===== src/rtl/instruction_fetch_pkg.sv =====
// ----------------------------------------------------------------------------
// instruction_fetch_pkg
// Shared definitions for the instruction fetch stage:
//   fetch_state_t : fetch FSM states (S_FETCH issues requests, S_DRAIN waits
//                   for stale responses to be thrown away)
//   ENTRY_W       : prefetch FIFO entry width, {pc[31:0], instr[31:0]}
//   cnt_width()   : width of counters that must hold 0..depth inclusive
// ----------------------------------------------------------------------------
package instruction_fetch_pkg;

    typedef enum logic [0:0] {
        S_FETCH = 1'b0,
        S_DRAIN = 1'b1
    } fetch_state_t;

    localparam int ENTRY_W = 64;

    function automatic int cnt_width(input int depth);
        return $clog2(depth) + 1;
    endfunction

endpackage


===== src/rtl/instruction_fetch_fifo.sv =====
// ----------------------------------------------------------------------------
// instruction_fetch_fifo
// Synchronous prefetch FIFO holding {pc, instr} entries for the fetch stage.
// The head entry is presented combinationally so decode sees it in the cycle
// after it was written. Flush wins over push/pop in the same cycle.
// Ports:
//   clk, reset      clock, asynchronous active-high reset
//   push, wdata     write an entry
//   pop             remove the head entry (ignored when empty)
//   flush           empty the FIFO
//   rdata           head entry
//   count           number of stored entries (0..DEPTH)
//   empty, full     status flags
// ----------------------------------------------------------------------------
module instruction_fetch_fifo
    import instruction_fetch_pkg::*;
#(
    parameter int DEPTH = 4,
    parameter int WIDTH = ENTRY_W,
    parameter int CW    = cnt_width(DEPTH)
) (
    input  logic             clk,
    input  logic             reset,
    input  logic             push,
    input  logic             pop,
    input  logic             flush,
    input  logic [WIDTH-1:0] wdata,
    output logic [WIDTH-1:0] rdata,
    output logic [CW-1:0]    count,
    output logic             empty,
    output logic             full
);

    localparam int AW = $clog2(DEPTH);

    logic [WIDTH-1:0] mem_reg [DEPTH];
    logic [AW-1:0]    wr_ptr_reg;
    logic [AW-1:0]    rd_ptr_reg;
    logic [CW-1:0]    count_reg;
    logic             do_push;
    logic             do_pop;

    assign empty   = (count_reg == '0);
    assign full    = (count_reg == CW'(DEPTH));
    assign count   = count_reg;
    assign rdata   = mem_reg[rd_ptr_reg];
    assign do_push = push && !flush;
    assign do_pop  = pop && !flush && !empty;

    // Pointers wrap naturally because DEPTH is a power of two.
    always_ff @(posedge clk or posedge reset) begin
        if (reset) begin
            wr_ptr_reg <= '0;
            rd_ptr_reg <= '0;
            count_reg  <= '0;
        end else if (flush) begin
            wr_ptr_reg <= '0;
            rd_ptr_reg <= '0;
            count_reg  <= '0;
        end else begin
            if (do_push) begin
                wr_ptr_reg <= wr_ptr_reg + AW'(1);
            end
            if (do_pop) begin
                rd_ptr_reg <= rd_ptr_reg + AW'(1);
            end
            if (do_push && !do_pop) begin
                count_reg <= count_reg + CW'(1);
            end else if (!do_push && do_pop) begin
                count_reg <= count_reg - CW'(1);
            end
        end
    end

    // Storage carries no reset; only the pointers define which entries are live.
    always_ff @(posedge clk) begin
        if (do_push) begin
            mem_reg[wr_ptr_reg] <= wdata;
        end
    end

    // The issue credit in the parent keeps count+outstanding <= DEPTH, so a
    // response arriving into a full FIFO means the memory broke the protocol.
    fifo_no_overflow: assert property (@(posedge clk) disable iff (reset)
        !(do_push && full && !do_pop));

endmodule


===== src/rtl/instruction_fetch.sv =====
// ----------------------------------------------------------------------------
// instruction_fetch
// Fetch stage: issues in-order word reads to a latency-tolerant instruction
// memory, buffers returned words with their PC in a prefetch FIFO and hands
// them to decode over valid/ready. Execute-stage redirects flush the stream;
// responses already in flight at the redirect are counted and discarded.
//
// Parameters:
//   RESET_PC    PC of the first fetch after reset
//   FIFO_DEPTH  prefetch entries (power of 2, >= 2); also caps outstanding reads
// Build option:
//   IF_BYTESWAP_EN  when defined, memory words are byte-reversed at FIFO write
//                   (memory holds big-endian words, decode wants RISC-V order)
// Ports:
//   clk, reset                        clock, asynchronous active-high reset
//   imem_req/imem_addr/imem_gnt       request channel; req+addr held until gnt
//   imem_rvalid/imem_rdata            in-order read responses
//   redirect_valid/redirect_pc        change of flow from execute
//   if_valid/if_pc/if_instr/if_ready  instruction handed to decode
// ----------------------------------------------------------------------------
module instruction_fetch
    import instruction_fetch_pkg::*;
#(
    parameter logic [31:0] RESET_PC   = 32'h0000_0000,
    parameter int          FIFO_DEPTH = 4
) (
    input  logic        clk,
    input  logic        reset,
    output logic        imem_req,
    output logic [31:0] imem_addr,
    input  logic        imem_gnt,
    input  logic        imem_rvalid,
    input  logic [31:0] imem_rdata,
    input  logic        redirect_valid,
    input  logic [31:0] redirect_pc,
    output logic        if_valid,
    output logic [31:0] if_pc,
    output logic [31:0] if_instr,
    input  logic        if_ready
);

    localparam int CW = cnt_width(FIFO_DEPTH);
    localparam int SW = CW + 1;

    fetch_state_t  state_reg, state_next;
    logic          req_reg, req_next;
    logic [31:0]   addr_reg, addr_next;
    logic [31:0]   fetch_pc_reg, fetch_pc_next;   // next address to request
    logic [31:0]   resp_pc_reg, resp_pc_next;     // PC of next kept response
    logic [CW-1:0] outstanding_reg, outstanding_next;
    logic [CW-1:0] discard_reg, discard_next;
    logic          stale_reg, stale_next;         // held request predates a redirect

    logic          granted;
    logic          keep_rsp;
    logic          pop;
    logic [31:0]   target;
    logic [31:0]   pc_base;
    logic [31:0]   word;
    logic [CW-1:0] fifo_count;
    logic [CW-1:0] fifo_count_next;
    logic [SW-1:0] credit_sum;
    logic          fifo_empty;
    logic          fifo_full;
    logic [ENTRY_W-1:0] fifo_rdata;
    logic          unused_bits;

`ifdef IF_BYTESWAP_EN
    for (genvar gi = 0; gi < 4; gi++) begin : g_swap
        assign word[8*gi +: 8] = imem_rdata[8*(3-gi) +: 8];
    end
`else
    assign word = imem_rdata;
`endif

    assign unused_bits = ^{redirect_pc[1:0], fifo_full};

    always_comb begin
        granted  = req_reg && imem_gnt;
        target   = {redirect_pc[31:2], 2'b00};
        // A response in a redirect cycle is stale even when discard is zero.
        keep_rsp = imem_rvalid && (discard_reg == '0) && !redirect_valid;
        pop      = if_valid && if_ready && !redirect_valid;

        if (redirect_valid) begin
            fifo_count_next = '0;
        end else begin
            fifo_count_next = fifo_count + CW'(keep_rsp) - CW'(pop);
        end

        outstanding_next = outstanding_reg + CW'(granted) - CW'(imem_rvalid);

        // On redirect everything still in flight (including this cycle's grant)
        // is stale. Otherwise drop one per discarded response and add one when a
        // request held across an earlier redirect is finally granted.
        if (redirect_valid) begin
            discard_next = outstanding_next;
        end else begin
            discard_next = discard_reg;
            if (imem_rvalid && (discard_reg != '0)) begin
                discard_next = discard_next - CW'(1);
            end
            if (granted && stale_reg) begin
                discard_next = discard_next + CW'(1);
            end
        end

        if (req_reg && !imem_gnt) begin
            stale_next = stale_reg || redirect_valid;
        end else begin
            stale_next = 1'b0;
        end

        state_next = state_reg;
        case (state_reg)
            S_FETCH: if (redirect_valid && ((discard_next != '0) || stale_next)) state_next = S_DRAIN;
            S_DRAIN: if ((discard_next == '0) && !stale_next) state_next = S_FETCH;
            default: state_next = S_FETCH;
        endcase

        if (redirect_valid) begin
            resp_pc_next = target;
        end else if (keep_rsp) begin
            resp_pc_next = resp_pc_reg + 32'd4;
        end else begin
            resp_pc_next = resp_pc_reg;
        end

        // Credit counts FIFO entries plus reads in flight, both as they will be
        // after this edge, so a new request always has a FIFO slot reserved.
        pc_base       = redirect_valid ? target : fetch_pc_reg;
        credit_sum    = {1'b0, fifo_count_next} + {1'b0, outstanding_next};
        req_next      = 1'b0;
        addr_next     = addr_reg;
        fetch_pc_next = pc_base;
        if (req_reg && !imem_gnt) begin
            // Ungranted request keeps its address, even across a redirect.
            req_next = 1'b1;
        end else if ((state_next == S_FETCH) && (credit_sum < SW'(FIFO_DEPTH))) begin
            req_next      = 1'b1;
            addr_next     = pc_base;
            fetch_pc_next = pc_base + 32'd4;
        end
    end

    always_ff @(posedge clk or posedge reset) begin
        if (reset) begin
            state_reg       <= S_FETCH;
            req_reg         <= 1'b0;
            addr_reg        <= RESET_PC;
            fetch_pc_reg    <= RESET_PC;
            resp_pc_reg     <= RESET_PC;
            outstanding_reg <= '0;
            discard_reg     <= '0;
            stale_reg       <= 1'b0;
        end else begin
            state_reg       <= state_next;
            req_reg         <= req_next;
            addr_reg        <= addr_next;
            fetch_pc_reg    <= fetch_pc_next;
            resp_pc_reg     <= resp_pc_next;
            outstanding_reg <= outstanding_next;
            discard_reg     <= discard_next;
            stale_reg       <= stale_next;
        end
    end

    instruction_fetch_fifo #(
        .DEPTH (FIFO_DEPTH),
        .WIDTH (ENTRY_W),
        .CW    (CW)
    ) u_fifo (
        .clk   (clk),
        .reset (reset),
        .push  (keep_rsp),
        .pop   (pop),
        .flush (redirect_valid),
        .wdata ({resp_pc_reg, word}),
        .rdata (fifo_rdata),
        .count (fifo_count),
        .empty (fifo_empty),
        .full  (fifo_full)
    );

    assign imem_req  = req_reg;
    assign imem_addr = addr_reg;
    assign if_valid  = !fifo_empty;
    assign if_pc     = fifo_rdata[63:32];
    assign if_instr  = fifo_rdata[31:0];

endmodule


===== config.mk =====
export PLATFORM = asap7
export DESIGN_NAME = instruction_fetch
export DESIGN_NICKNAME = d
export VERILOG_FILES = /design/src/rtl/instruction_fetch_pkg.sv /design/src/rtl/instruction_fetch_fifo.sv /design/src/rtl/instruction_fetch.sv
export SDC_FILE = /design/constraint.sdc
export NUM_CORES = 1
export LEC_CHECK = 0
export BUFFER_PORTS_ARGS = -buffer_cell BUFx2_ASAP7_75t_R
export CAP_MARGIN = 20
export CORE_ASPECT_RATIO = 0.8
export CORE_MARGIN = 2
export CORE_UTILIZATION = 36
export CORNER = BC
export CTS_BUF_LIST = BUFx2_ASAP7_75t_R
export DETAILED_ROUTE_END_ITERATION = 10
export SKIP_CTS_REPAIR_TIMING = 1
export SKIP_LAST_GASP = 1
export SLEW_MARGIN = 30
export SYNTH_ARGS = -nofsm -noshare
export SYNTH_HDL_FRONTEND = slang
export SYNTH_SLANG_ARGS = --single-unit

===== constraint.sdc =====
# times in ps, capacitances in fF
create_clock -name clk -period 490 [get_ports clk]
set_clock_uncertainty 15 [all_clocks]
set_input_delay 24.5 -clock clk [delete_from_list [all_inputs] [get_ports clk]]
set_output_delay 24.5 -clock clk [all_outputs]
set_load 5 [all_outputs]

===== asap7_excerpts/config.mk =====
# From asap7/config.mk (excerpt)
# A value set with ?= is a default, which the design's own settings replace.
export DONT_USE_CELLS          = *x1p*_ASAP7* *xp*_ASAP7*
export DONT_USE_CELLS          += SDF* ICG*
export IO_PLACER_H             ?= M4
export IO_PLACER_V             ?= M5
export PLACE_DENSITY ?= 0.60
export MIN_ROUTING_LAYER       ?= M2
export MIN_CLK_ROUTING_LAYER   ?= M4
export MAX_ROUTING_LAYER       ?= M7

===== asap7_excerpts/tech.lef =====
# From asap7/lef/asap7_tech_1x_201209.lef (excerpt)
LAYER M1
  TYPE ROUTING ;
  DIRECTION VERTICAL ;
  PITCH 0.036 ;
  WIDTH 0.018 ;
END M1
LAYER M2
  TYPE ROUTING ;
  DIRECTION HORIZONTAL ;
  WIDTH 0.018 ;
  PITCH 0.045 0.036 ;
END M2
LAYER M3
  TYPE ROUTING ;
  DIRECTION VERTICAL ;
  PITCH 0.036 ;
  WIDTH 0.018 ;
END M3
LAYER M4
  TYPE ROUTING ;
  DIRECTION HORIZONTAL ;
  PITCH 0.048 ;
  WIDTH 0.024 ;
END M4
LAYER M5
  TYPE ROUTING ;
  DIRECTION VERTICAL ;
  PITCH 0.048 ;
  WIDTH 0.024 ;
END M5
LAYER M6
  TYPE ROUTING ;
  DIRECTION HORIZONTAL ;
  PITCH 0.064 ;
  WIDTH 0.032 ;
END M6
LAYER M7
  TYPE ROUTING ;
  DIRECTION VERTICAL ;
  PITCH 0.064 ;
  WIDTH 0.032 ;
  TYPE ROUTING ;
  DIRECTION VERTICAL ;
END M7
# From asap7/lef/asap7sc7p5t_28_R_1x_220121a.lef (excerpt)
SITE asap7sc7p5t
  CLASS CORE ;
  SIZE 0.054 BY 0.270 ;
END asap7sc7p5t

===== asap7_excerpts/setRC.tcl =====
# From asap7/setRC.tcl (excerpt)
# Resistance in kohm and capacitance in fF, per um of wire. Final timing uses extracted values instead.
set_layer_rc -layer M2 -resistance 4.62311E-02 -capacitance 1.84542E-01
set_layer_rc -layer M3 -resistance 3.63251E-02 -capacitance 1.53955E-01
set_layer_rc -layer M4 -resistance 2.03083E-02 -capacitance 1.89434E-01
set_layer_rc -layer M5 -resistance 1.93005E-02 -capacitance 1.71593E-01
set_layer_rc -layer M6 -resistance 1.18619E-02 -capacitance 1.76146E-01
set_layer_rc -layer M7 -resistance 1.25311E-02 -capacitance 1.47030E-01
set_wire_rc -signal -resistance 3.23151E-02 -capacitance 1.73323E-01
set_wire_rc -clock -resistance 5.13971E-02 -capacitance 1.44549E-01

===== asap7_excerpts/cells.lib =====
/* Parts of the Liberty data used for synthesis and timing (excerpt, values as in the source).
   Cells: for some kinds of gate, the type with the most instances after synthesis of run 1. Some
   cells of the worst setup path after synthesis of run 1 are included. Some of that path's arcs
   have their delay table, with only the index points near the path's slews and loads. Where several
   tables fit an arc's edges, the slowest sets its delay; tables that set no delay on this path are
   left out. The other tables are samples, cut to their first index points. All files have the units
   and conditions of the first. Other cells, attributes and tables are omitted. */
/* asap7/lib/NLDM/asap7sc7p5t_AO_RVT_FF_nldm_211120.lib.gz */
library (asap7sc7p5t_AO_RVT_FF_nldm_211120) {
  delay_model : table_lookup;
  capacitive_load_unit (1,ff);
  leakage_power_unit : "1pW";
  time_unit : "1ps";
  voltage_unit : "1V";
  input_threshold_pct_fall : 50;
  input_threshold_pct_rise : 50;
  nom_temperature : 0;
  nom_voltage : 0.77;
  output_threshold_pct_fall : 50;
  output_threshold_pct_rise : 50;
  slew_lower_threshold_pct_fall : 10;
  slew_lower_threshold_pct_rise : 10;
  slew_upper_threshold_pct_fall : 90;
  slew_upper_threshold_pct_rise : 90;
  operating_conditions (PVT_0P77V_0C) {
    process : 1;
    temperature : 0;
    voltage : 0.77;
  }
  power_lut_template (power_template_7x7_x1) {
    variable_1 : input_transition_time;
    variable_2 : total_output_net_capacitance;
  }
  cell (AO21x1_ASAP7_75t_R) {
    area : 0.08748;
    leakage_power () {
      value : 82.0151;
    }
    pin (Y) {
      direction : output;
      function : "(A1 * A2) + (B)";
      max_capacitance : 46.08;
      internal_power () {
        related_pin : "B";
        when : "(!A1 * !A2)";
        rise_power (power_template_7x7_x1) {
          index_1 ("5, 10");
          index_2 ("0.72, 1.44");
          values ( \
            "0.124563, 0.130423", \
            "0.118582, 0.123404" \
          );
        }
      }
    }
    pin (A1) {
      direction : input;
      capacitance : 0.620008;
    }
    pin (A2) {
      direction : input;
      capacitance : 0.634173;
    }
    pin (B) {
      direction : input;
      capacitance : 0.634463;
    }
  }
}
/* asap7/lib/NLDM/asap7sc7p5t_INVBUF_RVT_FF_nldm_220122.lib.gz */
library (asap7sc7p5t_INVBUF_RVT_FF_nldm_211120) {
  lu_table_template (delay_template_7x7_x1) {
    variable_1 : input_net_transition;
    variable_2 : total_output_net_capacitance;
  }
  cell (BUFx6f_ASAP7_75t_R) {
    area : 0.1458;
    pin (Y) {
      direction : output;
      function : "A";
      max_capacitance : 184.32;
      timing () {
        related_pin : "A";
        timing_sense : positive_unate;
        timing_type : combinational;
        cell_fall (delay_template_7x7_x1) {
          index_1 ("5, 10");
          index_2 ("2.88, 5.76, 11.52");
          values ( \
            "11.6621, 13.293, 16.0337", \
            "13.3651, 14.9841, 17.745" \
          );
        }
      }
    }
    pin (A) {
      direction : input;
      capacitance : 1.33316;
    }
  }
  cell (INVx1_ASAP7_75t_R) {
    area : 0.04374;
    leakage_power () {
      value : 32.6162;
    }
    pin (Y) {
      direction : output;
      function : "!A";
      max_capacitance : 46.08;
    }
    pin (A) {
      direction : input;
      capacitance : 0.683716;
    }
  }
}
/* asap7/lib/NLDM/asap7sc7p5t_OA_RVT_FF_nldm_211120.lib.gz */
library (asap7sc7p5t_OA_RVT_FF_nldm_211120) {
  lu_table_template (delay_template_7x7_x1) {
    variable_1 : input_net_transition;
    variable_2 : total_output_net_capacitance;
  }
  cell (OA211x2_ASAP7_75t_R) {
    area : 0.11664;
    pin (Y) {
      direction : output;
      function : "(A1 * B * C) + (A2 * B * C)";
      max_capacitance : 92.16;
      timing () {
        related_pin : "C";
        timing_sense : positive_unate;
        timing_type : combinational;
        when : "(A1 * !A2 * B)";
        cell_rise (delay_template_7x7_x1) {
          index_1 ("5, 10, 20, 40");
          index_2 ("1.44, 2.88");
          values ( \
            "20.1835, 23.0649", \
            "20.9652, 23.8461", \
            "22.3236, 25.1895", \
            "24.4322, 27.3578" \
          );
        }
      }
    }
    pin (A1) {
      direction : input;
      capacitance : 0.541166;
    }
    pin (A2) {
      direction : input;
      capacitance : 0.570419;
    }
    pin (B) {
      direction : input;
      capacitance : 0.437017;
    }
    pin (C) {
      direction : input;
      capacitance : 0.447261;
    }
  }
}
/* asap7/lib/NLDM/asap7sc7p5t_SIMPLE_RVT_FF_nldm_211120.lib.gz */
library (asap7sc7p5t_SIMPLE_RVT_FF_nldm_250407) {
  lu_table_template (delay_template_7x7) {
    variable_1 : input_net_transition;
    variable_2 : total_output_net_capacitance;
  }
  cell (AND2x2_ASAP7_75t_R) {
    area : 0.08748;
    cell_leakage_power : 91.3895;
    leakage_power () {
      value : 91.3895;
    }
    pin (Y) {
      direction : output;
      function : "(A * B)";
      max_capacitance : 92.16;
    }
    pin (A) {
      direction : input;
      capacitance : 0.565527;
    }
    pin (B) {
      direction : input;
      capacitance : 0.577011;
    }
  }
  cell (FAx1_ASAP7_75t_R) {
    area : 0.20412;
    pin (CON) {
      direction : output;
      function : "(!A * !B) + (!A * !CI) + (!B * !CI)";
      max_capacitance : 46.08;
      timing () {
        related_pin : "CI";
        timing_sense : negative_unate;
        timing_type : combinational;
        when : "(!A * B)";
        cell_rise (delay_template_7x7) {
          index_1 ("5, 10, 20");
          index_2 ("0.72, 1.44");
          values ( \
            "13.4748, 17.357", \
            "14.9002, 18.8075", \
            "17.9819, 21.8717" \
          );
        }
      }
    }
    pin (SN) {
      direction : output;
      function : "(A * B * !CI) + (A * !B * CI) + (!A * B * CI) + (!A * !B * !CI)";
      max_capacitance : 46.08;
    }
    pin (A) {
      direction : input;
      capacitance : 2.04328;
    }
    pin (B) {
      direction : input;
      capacitance : 2.24198;
    }
    pin (CI) {
      direction : input;
      capacitance : 1.65129;
    }
  }
  cell (XNOR2x2_ASAP7_75t_R) {
    area : 0.16038;
    pin (Y) {
      direction : output;
      function : "(A * B) + (!A * !B)";
      max_capacitance : 92.16;
      timing () {
        related_pin : "B";
        timing_sense : negative_unate;
        timing_type : combinational;
        when : "!A";
        cell_fall (delay_template_7x7) {
          index_1 ("5, 10");
          index_2 ("1.44, 2.88");
          values ( \
            "24.56, 27.1547", \
            "25.7601, 28.3497" \
          );
        }
      }
    }
    pin (A) {
      direction : input;
      capacitance : 1.08224;
    }
    pin (B) {
      direction : input;
      capacitance : 1.01434;
    }
  }
}
/* asap7/lib/NLDM/asap7sc7p5t_SEQ_RVT_FF_nldm_220123.lib */
library (asap7sc7p5t_SEQ_RVT_FF_nldm_220123) {
  power_lut_template (passive_power_template_7x1) {
    variable_1 : input_transition_time;
  }
  cell (DFFHQNx1_ASAP7_75t_R) {
    area : 0.2916;
    leakage_power () {
      value : 150.698;
    }
    pin (QN) {
      direction : output;
      function : "IQN";
      max_capacitance : 46.08;
    }
    pin (CLK) {
      direction : input;
      capacitance : 0.52201;
      internal_power () {
        when : "(!D * !QN)";
        fall_power (passive_power_template_7x1) {
          index_1 ("5, 10, 20");
          values ( \
            "0.729938, 0.724046, 0.718802" \
          );
        }
      }
    }
    pin (D) {
      direction : input;
      capacitance : 0.62135;
    }
    ff (IQN,IQNN) {
      clocked_on : "CLK";
      next_state : "!D";
    }
  }
}

# ---- Cells and area after synthesis of run 1, for the excerpt's cell types
# cell n area_um2
set synth_cell_usage {}
lappend synth_cell_usage {AO21x1 257 22.482}
lappend synth_cell_usage {DFFHQNx1 248 72.317}
lappend synth_cell_usage {AND2x2 171 14.959}
lappend synth_cell_usage {INVx1 154 6.736}
lappend synth_cell_usage {OA211x2 66 7.698}
lappend synth_cell_usage {XNOR2x2 31 4.972}
lappend synth_cell_usage {BUFx6f 7 1.021}
lappend synth_cell_usage {FAx1 3 0.612}
lappend synth_cell_usage {{types not in the excerpt (37)} 964 124.513}
lappend synth_cell_usage {total 1901 255.310}

# ---- Worst setup path after synthesis of run 1, arc by arc
# Ideal clock, no wire load.
dict set report synth_path_start {
  kind {input -> register}
  input_arrival_ps 24.5
}
# cell arc edge_in_out input_transition_ps fanout output_load_fF cell_delay_ps
set synth_arcs {}
lappend synth_arcs {BUFx6f {A to Y} {fall to fall} 0.0 10 8.83 13.1}
lappend synth_arcs {BUFx4f {A to Y} {fall to fall} 10.9 10 9.00 19.1}
lappend synth_arcs {BUFx3 {A to Y} {fall to fall} 14.5 10 9.41 22.5}
lappend synth_arcs {BUFx3 {A to Y} {fall to fall} 18.7 10 9.74 24.1}
lappend synth_arcs {BUFx2 {A to Y} {fall to fall} 19.3 10 7.86 26.5}
lappend synth_arcs {BUFx2 {A to Y} {fall to fall} 22.5 10 9.48 29.2}
lappend synth_arcs {BUFx4f {A to Y} {fall to fall} 26.4 10 8.38 23.0}
lappend synth_arcs {BUFx2 {A to Y} {fall to fall} 14.2 10 6.68 23.5}
lappend synth_arcs {OR3x1 {A to Y} {fall to fall} 19.6 1 1.65 25.1}
lappend synth_arcs {FAx1 {CI to CON} {fall to rise} 13.3 1 1.01 17.5}
lappend synth_arcs {XNOR2x2 {B to Y} {rise to rise} 30.2 1 1.01 25.6}
lappend synth_arcs {XNOR2x2 {B to Y} {rise to fall} 8.1 1 0.63 23.9}
lappend synth_arcs {AO21x1 {B to Y} {fall to fall} 6.6 1 0.63 15.1}
lappend synth_arcs {AO21x1 {A2 to Y} {fall to fall} 7.3 2 1.87 17.5}
lappend synth_arcs {AOI21x1 {B to Y} {fall to rise} 12.7 2 1.08 10.7}
lappend synth_arcs {OA211x2 {C to Y} {rise to rise} 13.3 1 1.33 21.2}
lappend synth_arcs {BUFx6f {A to Y} {rise to rise} 10.0 9 6.65 14.9}
lappend synth_arcs {BUFx6f {A to Y} {rise to rise} 10.0 10 6.49 14.8}
lappend synth_arcs {AND3x1 {A to Y} {rise to rise} 9.9 1 1.08 18.6}
lappend synth_arcs {XOR2x2 {B to Y} {rise to rise} 11.6 1 0.62 24.4}
dict set report synth_capture {
  t_arrival_ps 434.6
  required_ps 460.3
  slack_ps 25.7
}

==> results of run 1 <==
## critical path, cell delays in order (launching register included)
cell and delay, ps:
DFFASRHQNx1 61, NAND3x1 22, AND3x1 24, BUFx3 24, AND2x2 22, FAx1 15
XNOR2x2 25, XNOR2x2 24, AO21x1 16, AO21x1 18, AOI21x1 13, OA211x2 50
BUFx6f 31, AND4x1 27, XOR2x2 25, BUFx2 13
## power breakdown
group	switching (W)	total, W	internal [W]
registers	0.000169	0.00163	0.00147
logic	0.00111	0.00211	0.000998
clock network	0.000404	0.000653	0.000248
total	0.00169	0.00440	0.00271
## layout make-up
type,count,area (µm²)
sequential,358,114
tap,218,6.36
tie,112,4.90
fill,3485,387
clock buffer,91,6.63
inverter,156,6.88
multi-input combinational,1228,122
timing repair buffer,664,49.6
clock inverter,9,0.554
## cell families (layout without fill, tap and decap cells)
group / Yosys count / after routing / synth area share, %
adders and majority gates: 3 / 3 / 0.240
other: 2 / 112 / 0.0343
buffers and inverters: 313 / 920 / 7.68
and+or+nand+nor: 584 / 584 / 20.4
xor gates and xnor gates: 48 / 48 / 3.04
AOI/OAI and AO/OA: 593 / 593 / 23.9
DFF: 358 / 358 / 44.7
## cells in the mapped netlist (all sizes together)
| master | count | area share, % |
|---|---|---|
| AO21 | 257 | 8.8 |
| DFFHQN | 248 | 28 |
| AND2 | 172 | 5.9 |
| BUF | 157 | 5.0 |
| INV | 156 | 2.7 |
| NAND2 | 142 | 4.9 |
| NOR2 | 113 | 3.9 |
| DFFASRHQN | 110 | 16 |
| AOI21 | 104 | 4.8 |
| OAI21 | 86 | 3.9 |
| OA21 | 70 | 2.8 |
| OA211 | 66 | 3.0 |
| OR2 | 62 | 2.1 |
| AND3 | 40 | 1.4 |
| XNOR2 | 32 | 2.0 |
| OR3 | 25 | 0.88 |
| XOR2 | 16 | 1.0 |
| OR4 | 11 | 0.45 |
| AND4 | 7 | 0.29 |
| AND5 | 4 | 0.18 |
| NAND3 | 4 | 0.25 |
| OR5 | 4 | 0.18 |
| AO32 | 3 | 0.14 |
| FA | 3 | 0.24 |
| AOI211 | 2 | 0.14 |
| AO211 | 1 | 0.091 |
| AO221 | 1 | 0.057 |
| AO22 | 1 | 0.051 |
| AO31 | 1 | 0.091 |
| AOI22 | 1 | 0.057 |
| TIEHI | 1 | 0.017 |
| TIELO | 1 | 0.017 |
## per-stage QoR
stage | power, W | std cells
after floorplan | 0.00328 | 2011
after global placement | 0.00365 | 2261
after detailed placement | 0.00367 | 2261
after CTS | 0.00430 | 2361
after global routing | 0.00456 | 2836
final | 0.00440 | 2836
## worst paths after layout
kind	end	start	slack (ps)
min in group asynchronous	fetch_pc_reg[4]$_DFF_PP0_	reset	22
setup / recovery	fetch_pc_reg[18]$_DFF_PP0_	u_fifo.count[0]$_DFFE_PP0P_	42
setup reg to reg	fetch_pc_reg[18]$_DFF_PP0_	u_fifo.count[0]$_DFFE_PP0P_	42
hold / removal	resp_pc_reg[15]$_DFFE_PP0P_	redirect_pc[15]	-13
hold reg to reg	fetch_pc_reg[1]$_DFF_PP0_	fetch_pc_reg[1]$_DFF_PP0_	23
max in group asynchronous	fetch_pc_reg[28]$_DFF_PP0_	reset	365
## layer usage
layer	vias up	wire length, µm
M1	7457	-
M2	10610	2390
M3	866	2910
M4	225	459
M5	2	245
M6	2	0
M7	-	0
==> flow_summary.ini, run 1 <==
[finish]
largest_register_ffs = 248
layout_commonest_cell = BUFx2
drive_gt1_share_pct = 45.6
nets = 2654
finish.utilization_pct = 44.5
final_cell_mix = 727 x BUFx2, 257 x AO21x1, 248 x DFFHQNx1
finish.instance_area_um2 = 311
syn_to_final_growth_pct = 21.6
num_antenna_cells = 0

[placed_design]
io_buffers = 163
routabilityCongestion = 0.543
dp_slack_ps = 62.0
placedInstanceArea_um2 = 269
hpwl_um = 3690

[detailed_routing]
wl_per_cell_um = 2.12
drt_iter0_drc = 272
wirelength_um = 6010
vias_per_cell = 6.76
ant_nets = 0
first_pass_iters = 4
vias = 19162
drc_errors = 0

[grt]
m3_usage_pct = 14.1
track_usage_pct = 6.99
grt_use_m4_pct = 1.98
grt_busiest_layer = M2
use_m2_pct = 16.1
overflow = 0
grt_pass1_vias = 15929
grt_start_max_net_pins = 108
grt_pass1_wl_um = 8500

[clock_network]
cts_buffers = 61
cts.clk_slew.worst_paths_ps = 20
cts_max_path_buffers = 3
cts_tree = built
cts_sinks = 358
root_buffer = BUFx2
cts-htree-levels = 2
clock_latency_ps = 84

[sta]
max_freq_mhz = 2230
whs_ps = -12.6
hold_violations = 2
tightest_slew_ps = 200
fin_ws_ps = 42.4
rsz0062_at_grt = no
slew-limit-headroom_pct = 37.4
finalCritPeriodShare_pct = 91.3
fin_crit_ps = 448
setup_viol = 0
finalSetupTns_ps = 0
slew_violations = 0

[critical_path]
cp.arrival_ps = 499
critPathKind = register to register
cp.required_ps = 541
reg2regPathDepth = 15
cp_max_fo = 24
critPathCaptureType = register
start_kind = register

[run]
drv_cap = 0

[pwr]
ir_drop_mv = 2.88
power_density_nw_per_um2 = 14200
p_leak_nw = 192

[yosys]
syn_avg_cell_area_um2 = 0.134
synth_area_um2 = 255
seq_area_frac_synth_pct = 44.7
ys_types = 45
yosysWarnings = 1
synth-seq-cells = 358
netlist_instances = 1901

[die]
core-area_um2 = 698
rows = 87
die_w_um = 33.8
io_pins = 168
dieArea_um2 = 940
initial_core_util_pct = 36.6
die_h_um = 27.8

[status]
outcome = finished with violations
violations = hold timing

[min_path]
min_path_type = primary input to register
whs_path_depth = 7
No activity file was read; power rests on OpenSTA's default activity.
==> run 2: changes to the inputs <==
- CORE_UTILIZATION: 36 -> 43
==> flow_summary.ini, run 2 (synthesized netlist as in run 1, its figures left out) <==
[detailed_routing]
ant_nets = 0
drt_iter0_drc = 360
wl_per_cell_um = 2.09
vias_per_cell = 6.76
wirelength_um = 5860
vias = 18897
drc_errors = 0
first_pass_iters = 4

[die]
die_h_um = 25.8
rows = 80
die_w_um = 31.2
dieArea_um2 = 806
core-area_um2 = 587
io_pins = 168
initial_core_util_pct = 43.5

[sta]
tightest_slew_ps = 249
max_freq_mhz = 2230
fin_crit_ps = 448
slew_violations = 0
hold_violations = 0
finalSetupTns_ps = 0
slew-limit-headroom_pct = 22.1
fin_ws_ps = 41.8
setup_viol = 0
finalCritPeriodShare_pct = 91.5
rsz0062_at_grt = no

[finish]
largest_register_ffs = 248
finish.instance_area_um2 = 308
nFillCells = 3124
layout_commonest_cell = BUFx2
drive_gt1_share_pct = 44.8
finish.utilization_pct = 52.5
nets = 2623
final_cell_mix = 693 x BUFx2, 257 x AO21x1, 248 x DFFHQNx1
syn_to_final_growth_pct = 20.7
num_antenna_cells = 0

[critical_path]
critPathKind = register to register
r2r-start = u_fifo.count[0]$_DFFE_PP0P_
cp_max_fo = 17
crit_start = u_fifo.count[0]$_DFFE_PP0P_
start_kind = register
cp.required_ps = 539
critPathCaptureType = register
cp.arrival_ps = 497

[min_path]
min_path_type = primary input to asynchronous set/reset pin

[placed_design]
io_buffers = 163
dp_slack_ps = 65.8
routabilityCongestion = 0.553
hpwl_um = 3510
placedInstanceArea_um2 = 268

[clock_network]
cts_max_path_buffers = 3
cts-htree-levels = 2
cts_tree = built
cts_sinks = 358
root_buffer = BUFx2
cts.clk_slew.worst_paths_ps = 19
clock_latency_ps = 81
cts_buffers = 61

[pwr]
finalPower_w = 0.00438
p_leak_nw = 191
ir_drop_mv = 6.55
power_density_nw_per_um2 = 14200

[status]
outcome = finished clean

[grt]
grt_pass1_wl_um = 8380
track_usage_pct = 7.95
grt_start_max_net_pins = 102
grt_pass1_vias = 15722
overflow = 0

[run]
drv_cap = 0
[run 2: cell count changes in the layout (fill, tap and decap cells not counted)]
cell,change
BUFx16f,+1
BUFx6f,-1
BUFx2,-34
INVx1,+8
INVx3,-2
INVx4,-1
INVx2,+6
[run 2: final timing paths]
path / slack [ps] / end / cells past startpoint
min reg2reg: 24 / fetch_pc_reg[0]$_DFF_PP0_ / 1
min: 6 / resp_pc_reg[11]$_DFFE_PP0P_ / 8
max: 42 / fetch_pc_reg[31]$_DFF_PP0_ / 16
max reg2reg: 42 / fetch_pc_reg[31]$_DFF_PP0_ / 16
min in group clk: 10 / fetch_pc_reg[26]$_DFF_PP0_ / 7
max in group asynchronous: 366 / resp_pc_reg[29]$_DFFE_PP0P_ / 8
[run 2: metal layers]
| metal | wire [µm] | track usage, % | share of wire [%] |
|---|---|---|---|
| M6 | 0 | 0 | 0 |
| M3 | 2910 | 15.6 | 50 |
| M5 | 223 | 2.54 | 3.8 |
| M4 | 453 | 2.25 | 7.7 |
| M2 | 2260 | 18.5 | 39 |
| M7 | 0 | 0 | 0 |
[run 2: worst max-delay path, cell delays in order (launching register included)]
cell         delay [ps]
DFFASRHQNx1          61
NAND3x1              23
AND3x1               23
BUFx3                25
AND2x2               22
FAx1                 15
XNOR2x2              25
XNOR2x2              24
AO21x1               15
AO21x1               18
AOI21x1              13
OA211x2              42
BUFx3                27
AND5x1               28
BUFx2                16
XOR2x1               14
BUFx2                15
[run 2: cell type report]
cell class,instances,area [µm²],share of cell area (%)
Multi-Input combinational cell,1228,122,39.5
Sequential cell,358,114,37.0
Timing Repair Buffer,633,47.5,15.4
Inverter,156,6.87,2.23
Clock buffer,88,6.42,2.08
Tap cell,201,5.86,1.90
Tie cell,112,4.90,1.59
Clock inverter,20,1.04,0.336
[run 2: where the power goes]
group | leakage, nW | internal (W) | total, W | switching (W)
combinational | 139 | 0.000985 | 0.00209 | 0.00111
clock | 4.33 | 0.000244 | 0.000657 | 0.000413
sequential | 47.9 | 0.00146 | 0.00163 | 0.000161
total | 191 | 0.00269 | 0.00438 | 0.00168
[run 2: per-stage QoR]
stage          instances  hold WS (ps)
6_report            2796          6.28
5_1_grt             2796          1.67
4_1_cts             2351         -65.6
3_5_place_dp        2243          23.3
3_3_place_gp        2243          23.2
2_1_floorplan       2011          11.8
